File: src/rtl/op_seq_pkg.sv
// Shared types and helpers for the op_sequencer block.
package op_seq_pkg;

    typedef enum logic [2:0] {
        ENTER     = 3'd0,
        ENTER_REL = 3'd1,
        COMPUTE   = 3'd2,
        DISP      = 3'd3,
        DISP_REL  = 3'd4
    } seq_state_t;

    // Width of the shared operand/result index: clog2 of the larger count, never below 1 bit.
    function automatic int unsigned idx_width(input int unsigned n_ops, input int unsigned n_res);
        int unsigned m;
        m = (n_ops > n_res) ? n_ops : n_res;
        if (m < 2) m = 2;
        return $clog2(m);
    endfunction

endpackage

File: src/rtl/op_sequencer_if.sv
// Board/datapath-facing bundle of op_sequencer.
// master: the sequencer; slave: switches, LEDs and the datapath.
interface op_sequencer_if #(
    parameter int unsigned WORD_W = 16,
    parameter int unsigned N_OPS  = 4,
    parameter int unsigned N_RES  = 2,
    parameter int unsigned IDX_W  = op_seq_pkg::idx_width(N_OPS, N_RES)
);
    logic                      handshake;
    logic [WORD_W-1:0]         data_in;
    logic [N_OPS*WORD_W-1:0]   operands;
    logic                      start;
    logic                      res_valid;
    logic [N_RES*WORD_W-1:0]   results;
    logic [WORD_W-1:0]         led;
    logic [IDX_W-1:0]          idx;
    logic                      err;

    modport master (
        input  handshake, data_in, res_valid, results,
        output operands, start, led, idx, err
    );

    modport slave (
        output handshake, data_in, res_valid, results,
        input  operands, start, led, idx, err
    );
endinterface

File: src/rtl/op_sequencer_hs_edge.sv
// Handshake edge detector with optional 2-flop input synchroniser.
// Macro OP_SEQUENCER_SYNC_EN: when defined, handshake and data pass through two flops first.
module hs_edge #(
    parameter int unsigned WORD_W = 16
) (
    input  logic              clk,
    input  logic              reset,
    input  logic              i_hs,
    input  logic [WORD_W-1:0] i_data,
    output logic              o_rise,
    output logic              o_fall,
    output logic [WORD_W-1:0] o_data
);
    logic w_hs;
    logic r_hs_q;

`ifdef OP_SEQUENCER_SYNC_EN
    logic [1:0]        r_hs_sync;
    logic [WORD_W-1:0] r_data_s1;
    logic [WORD_W-1:0] r_data_s2;

    // Two-stage synchroniser; data is delayed alongside the handshake so they stay aligned.
    always_ff @(posedge clk or posedge reset) begin
        if (reset) begin
            r_hs_sync <= 2'b00;
            r_data_s1 <= '0;
            r_data_s2 <= '0;
        end else begin
            r_hs_sync <= {r_hs_sync[0], i_hs};
            r_data_s1 <= i_data;
            r_data_s2 <= r_data_s1;
        end
    end

    assign w_hs   = r_hs_sync[1];
    assign o_data = r_data_s2;
`else
    assign w_hs   = i_hs;
    assign o_data = i_data;
`endif

    // Previous handshake sample for edge detection.
    always_ff @(posedge clk or posedge reset) begin
        if (reset) r_hs_q <= 1'b0;
        else       r_hs_q <= w_hs;
    end

    assign o_rise = w_hs & ~r_hs_q;
    assign o_fall = ~w_hs & r_hs_q;
endmodule

File: src/rtl/op_sequencer.sv
// Operand-entry / compute / result-display sequencer for the switch+LED front end.
// Macro OP_SEQUENCER_SYNC_EN (see hs_edge) adds a 2-cycle input synchroniser.
module op_sequencer
    import op_seq_pkg::*;
#(
    parameter int unsigned WORD_W  = 16,
    parameter int unsigned N_OPS   = 4,
    parameter int unsigned N_RES   = 2,
    parameter int unsigned TIMEOUT = 1024
) (
    input logic           clk,
    input logic           reset,
    op_sequencer_if.master bus
);
    localparam int unsigned IDX_W = idx_width(N_OPS, N_RES);
    localparam int unsigned WD_W  = $clog2(TIMEOUT);
    localparam logic [IDX_W-1:0] LAST_OP  = IDX_W'(N_OPS - 1);
    localparam logic [IDX_W-1:0] LAST_RES = IDX_W'(N_RES - 1);
    localparam logic [WD_W-1:0]  WD_LAST  = WD_W'(TIMEOUT - 1);

    seq_state_t              r_state, w_state_d;
    logic [IDX_W-1:0]        r_idx, w_idx_d;
    logic [N_OPS*WORD_W-1:0] r_ops, w_ops_d;
    logic [WD_W-1:0]         r_wdog, w_wdog_d;
    logic                    r_err, w_err_d;
    logic                    r_start, w_start_d;
    logic [WORD_W-1:0]       r_led, w_led_d;

    logic                    w_rise, w_fall;
    logic [WORD_W-1:0]       w_data;

    hs_edge #(.WORD_W(WORD_W)) u_hs_edge (
        .clk    (clk),
        .reset  (reset),
        .i_hs   (bus.handshake),
        .i_data (bus.data_in),
        .o_rise (w_rise),
        .o_fall (w_fall),
        .o_data (w_data)
    );

    // Next-state logic: one edge moves at most one state; edges in COMPUTE are ignored.
    always_comb begin
        w_state_d = r_state;
        w_idx_d   = r_idx;
        w_ops_d   = r_ops;
        w_wdog_d  = r_wdog;
        w_err_d   = r_err;
        w_start_d = 1'b0;
        case (r_state)
            ENTER: begin
                if (w_rise) begin
                    w_ops_d[int'(r_idx)*WORD_W +: WORD_W] = w_data;
                    w_err_d   = 1'b0;
                    w_state_d = ENTER_REL;
                end
            end
            ENTER_REL: begin
                if (w_fall) begin
                    if (r_idx == LAST_OP) begin
                        w_idx_d   = '0;
                        w_start_d = 1'b1;
                        w_wdog_d  = '0;
                        w_state_d = COMPUTE;
                    end else begin
                        w_idx_d   = r_idx + IDX_W'(1);
                        w_state_d = ENTER;
                    end
                end
            end
            COMPUTE: begin
                // A result arriving on the expiry cycle still wins over the timeout.
                if (bus.res_valid) begin
                    w_idx_d   = '0;
                    w_wdog_d  = '0;
                    w_state_d = DISP;
                end else if (r_wdog == WD_LAST) begin
                    w_err_d   = 1'b1;
                    w_idx_d   = '0;
                    w_wdog_d  = '0;
                    w_state_d = ENTER;
                end else begin
                    w_wdog_d  = r_wdog + WD_W'(1);
                end
            end
            DISP: begin
                if (w_rise) w_state_d = DISP_REL;
            end
            DISP_REL: begin
                if (w_fall) begin
                    if (r_idx == LAST_RES) begin
                        w_idx_d   = '0;
                        w_state_d = ENTER;
                    end else begin
                        w_idx_d   = r_idx + IDX_W'(1);
                        w_state_d = DISP;
                    end
                end
            end
            default: begin
                w_idx_d   = '0;
                w_state_d = ENTER;
            end
        endcase
    end

    // LED register is loaded from the next state so it is valid on the first DISP cycle.
    always_comb begin
        w_led_d = '0;
        if (w_state_d == DISP || w_state_d == DISP_REL) begin
            w_led_d = bus.results[int'(w_idx_d)*WORD_W +: WORD_W];
        end
    end

    // State registers.
    always_ff @(posedge clk or posedge reset) begin
        if (reset) begin
            r_state <= ENTER;
            r_idx   <= '0;
            r_ops   <= '0;
            r_wdog  <= '0;
            r_err   <= 1'b0;
            r_start <= 1'b0;
            r_led   <= '0;
        end else begin
            r_state <= w_state_d;
            r_idx   <= w_idx_d;
            r_ops   <= w_ops_d;
            r_wdog  <= w_wdog_d;
            r_err   <= w_err_d;
            r_start <= w_start_d;
            r_led   <= w_led_d;
        end
    end

    assign bus.operands = r_ops;
    assign bus.start    = r_start;
    assign bus.led      = r_led;
    assign bus.idx      = r_idx;
    assign bus.err      = r_err;
endmodule

File: src/flat_wrapper.sv
// flat-port wrapper written by rule: the top's interface ports become plain ports
module op_sequencer_flat import op_seq_pkg::*;
#(
    parameter int unsigned WORD_W  = 16,
    parameter int unsigned N_OPS   = 4,
    parameter int unsigned N_RES   = 2,
    parameter int unsigned TIMEOUT = 1024
)
  (clk, reset, bus_handshake, bus_data_in, bus_res_valid, bus_results, bus_operands, bus_start, bus_led, bus_idx, bus_err);
  op_sequencer_if #(.WORD_W(WORD_W), .N_OPS(N_OPS), .N_RES(N_RES)) bus_i ();
  input logic clk;
  input logic reset;
  input wire logic [$bits(bus_i.handshake)-1:0] bus_handshake;
  input wire logic [$bits(bus_i.data_in)-1:0] bus_data_in;
  input wire logic [$bits(bus_i.res_valid)-1:0] bus_res_valid;
  input wire logic [$bits(bus_i.results)-1:0] bus_results;
  output wire logic [$bits(bus_i.operands)-1:0] bus_operands;
  output wire logic [$bits(bus_i.start)-1:0] bus_start;
  output wire logic [$bits(bus_i.led)-1:0] bus_led;
  output wire logic [$bits(bus_i.idx)-1:0] bus_idx;
  output wire logic [$bits(bus_i.err)-1:0] bus_err;
  assign bus_i.handshake = bus_handshake;
  assign bus_i.data_in = bus_data_in;
  assign bus_i.res_valid = bus_res_valid;
  assign bus_i.results = bus_results;
  assign bus_operands = bus_i.operands;
  assign bus_start = bus_i.start;
  assign bus_led = bus_i.led;
  assign bus_idx = bus_i.idx;
  assign bus_err = bus_i.err;
  op_sequencer #(.WORD_W(WORD_W), .N_OPS(N_OPS), .N_RES(N_RES), .TIMEOUT(TIMEOUT)) u_core (.clk(clk), .reset(reset), .bus(bus_i));
endmodule
File: config.mk
export PLATFORM = ihp-sg13g2
export DESIGN_NAME = op_sequencer_flat
export DESIGN_NICKNAME = d
export VERILOG_FILES = /design/src/rtl/op_seq_pkg.sv /design/src/rtl/op_sequencer_if.sv /design/src/rtl/op_sequencer_hs_edge.sv /design/src/rtl/op_sequencer.sv /design/src/flat_wrapper.sv
export SDC_FILE = /design/constraint.sdc
export NUM_CORES = 1
export LEC_CHECK = 0
export ABC_AREA = 1
export BUFFER_PORTS_ARGS = -buffer_cell sg13g2_buf_2
export CAP_MARGIN = 40
export CORE_MARGIN = 20
export CORE_UTILIZATION = 53
export CTS_BUF_LIST = sg13g2_buf_4 sg13g2_buf_8
export CTS_CLUSTER_DIAMETER = 40
export DETAILED_ROUTE_END_ITERATION = 8
export GPL_ROUTABILITY_DRIVEN = 0
export PLACE_DENSITY = 0.84
export SYNTH_ARGS = -nofsm -noshare
export SYNTH_HDL_FRONTEND = slang
export SYNTH_SLANG_ARGS = --single-unit
File: constraint.sdc
create_clock -name clk -period 2.9 [get_ports clk]
set_clock_uncertainty 0.15 [all_clocks]
set_input_delay 0.58 -clock clk [delete_from_list [all_inputs] [get_ports clk]]
set_output_delay 0.58 -clock clk [all_outputs]
set_load 0.02 [all_outputs]
==> impl_metrics.ini <==
[run_status]
status = complete, but fails checks
violations = fanout limit

[drt]
drc = 0
routed_via_density = 5.818
vias = 3485
firstDrtPassIters = 4
drt_iter0_markers = 209
wire_per_inst_um = 27.34
wirelength_um = 16380
ant_nets = 0

[yosys]
synth.cell_area_um2 = 7383
yosysMostFrequentCell = dfrbpq_1
ys_seq_area_frac = 0.6503
synth_common_cells = 98 x dfrbpq_1, 95 x nand2_1, 71 x o21ai_1
yosys.area.top_type = dfrbpq_1
synth_cell_types = 23
yosysWarnings = 1
syn_nets = 463
synth.avg_cell_area_um2 = 17.96
yosysTopAreaCellShare = 0.6503
ys_seq_elements = 98
synth_flop_cell = dfrbpq_1
syn_inst = 411
synth_area_leaders = dfrbpq_1 65%, nand2_1 9.3%, o21ai_1 8.7%, nand3_1 3.2%, inv_1 3.0%

[global_routing]
grt_pass1_wl_um = 24650
grt_start_max_net_pins = 17
gr-total-overflow = 0
track_usage = 0.08894
antenna_found_initial = 0
grt_pass1_vias = 3539

[worst_setup_path]
crit_path_end_kind = flop
critPathRequiredTime_ns = 2.96
cp-start-kind = flop
worstSetupPathType = flop to flop
cp.arrival_ns = 2.00
crit_fanout = 8

[timing]
slew_headroom = 0.8910
tns_ns = 0
finalCriticalPeriod_ns = 1.935
worst_pin_slew_ns = 0.2733
fin_hold_ws_ns = 0.1398
clock.fmax_mhz = 516.7
drv_fanout = 1
setup_viol = 0
post-route-period-util = 0.6674
hold_viol_final = 0
drv_slew = 0
rsz0062_at_grt = false

[power]
power.leakage_nw = 318.7
p_switching_mw = 1.158
internal-power_mw = 3.197
p_sw_frac = 0.2659
peakVddDrop_uv = 5917
power_density_nw_per_um2 = 472.8
p_seq_frac = 0.581
total_power_mw = 4.355
clock_power_share = 0.175
combPwrFrac = 0.244

[die]
die_area_um2 = 24970
core_um2 = 13340
initial_core_util = 0.5536
rows = 30
die_h_um = 158.0
io_pins = 136
taps = 0
chipWidth_um = 158.0

[cts]
clk_pin_slew_ns = 0.04
insertion_delay_ns = 0.34
postCtsSetupBuffers = 0
cts_sinks = 98
htreeDepth = 4
ctsRootBufferMaster = buf_4
postCtsResizedCells = 0
tritoncts = built
clk_path_buf_depth = 2
cts.hold.buffers_added = 0
cts-buffers-inserted = 17

[final_layout]
antennaDiodeCount = 0
area_growth_pct = 24.77
nNetsFinal = 639
fill_cells = 617
final_layout_size_suffix_gt1_frac = 0.2855

[hold_path]
hp-class = flop to flop

[placed_design]
io_buffers = 135
dp_hpwl_um = 13140

[job]
cap_violations = 0
[power by group through the flow]
stage | Combinational, mW | Clock [mW] | Sequential (mW)
after floorplan | 0.436 | 0 | 2.72
after global placement | 1.02 | 0 | 2.54
after detailed placement | 1.06 | 0 | 2.55
after CTS | 1.07 | 0.774 | 2.53
after global routing | 1.16 | 0.820 | 2.55
final | 1.06 | 0.762 | 2.53
[cell usage in the layout (no fill, tap or decap)]
master	netlist	final
nor2b_1	1	1
a21oi_2	10	10
xnor2_1	1	1
nand3_1	26	26
nor3_1	5	5
a22oi_1	3	3
a21oi_1	11	11
dfrbpq_1	98	98
nand4_1	2	2
buf_4	1	1
buf_2	1	136
nand2b_1	1	1
nor3_2	2	2
buf_1	16	40
o21ai_1	71	71
nand2_1	95	95
nor2_1	17	17
nand2_2	5	5
buf_8	1	16
inv_1	41	55
a221oi_1	1	1
and3_1	1	1
nor2_2	1	1
[state kept, by name, indices dropped and copies added, names as in the netlist]
| register | flops |
|---|---|
| u_core.bus.operands | 64 |
| u_core.bus.idx | 2 |
| u_core.bus.err | 1 |
| u_core.r_wdog | 10 |
| u_core.r_state | 3 |
| u_core.u_hs_edge.r_hs_q | 1 |
| u_core.bus.led | 16 |
| u_core.bus.start | 1 |
[path summary, 6_finish.rpt]
| kind | from | endpoint | slack (ns) | cells past startpoint |
|---|---|---|---|---|
| min | u_core.bus.operands[4] | u_core.bus.operands[4] | 0.14 | 2 |
| min in group asynchronous | reset | u_core.bus.operands[19] | 0.38 | 2 |
| max in group asynchronous | reset | u_core.bus.operands[18] | 1.45 | 5 |
| min reg2reg | u_core.bus.operands[4] | u_core.bus.operands[4] | 0.14 | 2 |
| max | u_core.r_wdog[1] | u_core.bus.led[11] | 0.96 | 10 |
| max reg2reg | u_core.r_wdog[1] | u_core.bus.led[11] | 0.96 | 10 |
[layer usage]
layer	track usage	share of wire	wire length, um	up-vias
Metal1	-	-	-	1788
Metal2	0.2263	0.54	8861	1630
Metal3	0.1393	0.44	7278	67
Metal5	0	0	0	-
Metal4	0	0.014	236	0
[layout make-up]
cell class	instances	area, um^2	area share
sequential	98	4801	0.5212
clock inverter	14	76.20	0.008273
inverter	41	223.2	0.02423
timing repair buffer	176	1524	0.1655
clock buffer	17	391.9	0.04254
multi-input combinational	253	2195	0.2383
[per-stage QoR]
step	util	std cells	area, um^2	worst slack, ns
floorplan	-	411	7383	0.2738
global placement	0.6556	568	8744	0.9766
detailed placement	0.6556	568	8744	0.8611
finish	0.6907	599	9212	0.9645
global route	0.6907	599	9212	0.8398
CTS	0.6907	599	9212	0.9674
[worst max-delay path, stage by stage (launching register included)]
cell and delay [ns]:
dfrbpq_1 0.22, nand3_1 0.16, nor3_2 0.18, nand3_1 0.21
nand2_2 0.07, nand2_2 0.08, o21ai_1 0.17, nand2_2 0.12
buf_1 0.14, buf_1 0.21, a21oi_2 0.10
[kinds of logic after synthesis]
kind of cell	after synthesis	synth area share
buffers and inverters	60	0.05235
and+or+nand+nor	156	0.1686
AOI/OAI and AO/OA	96	0.1268
xor gates and xnor gates	1	0.001966
DFF	98	0.6503
No activity file was read; power rests on OpenSTA's default activity.
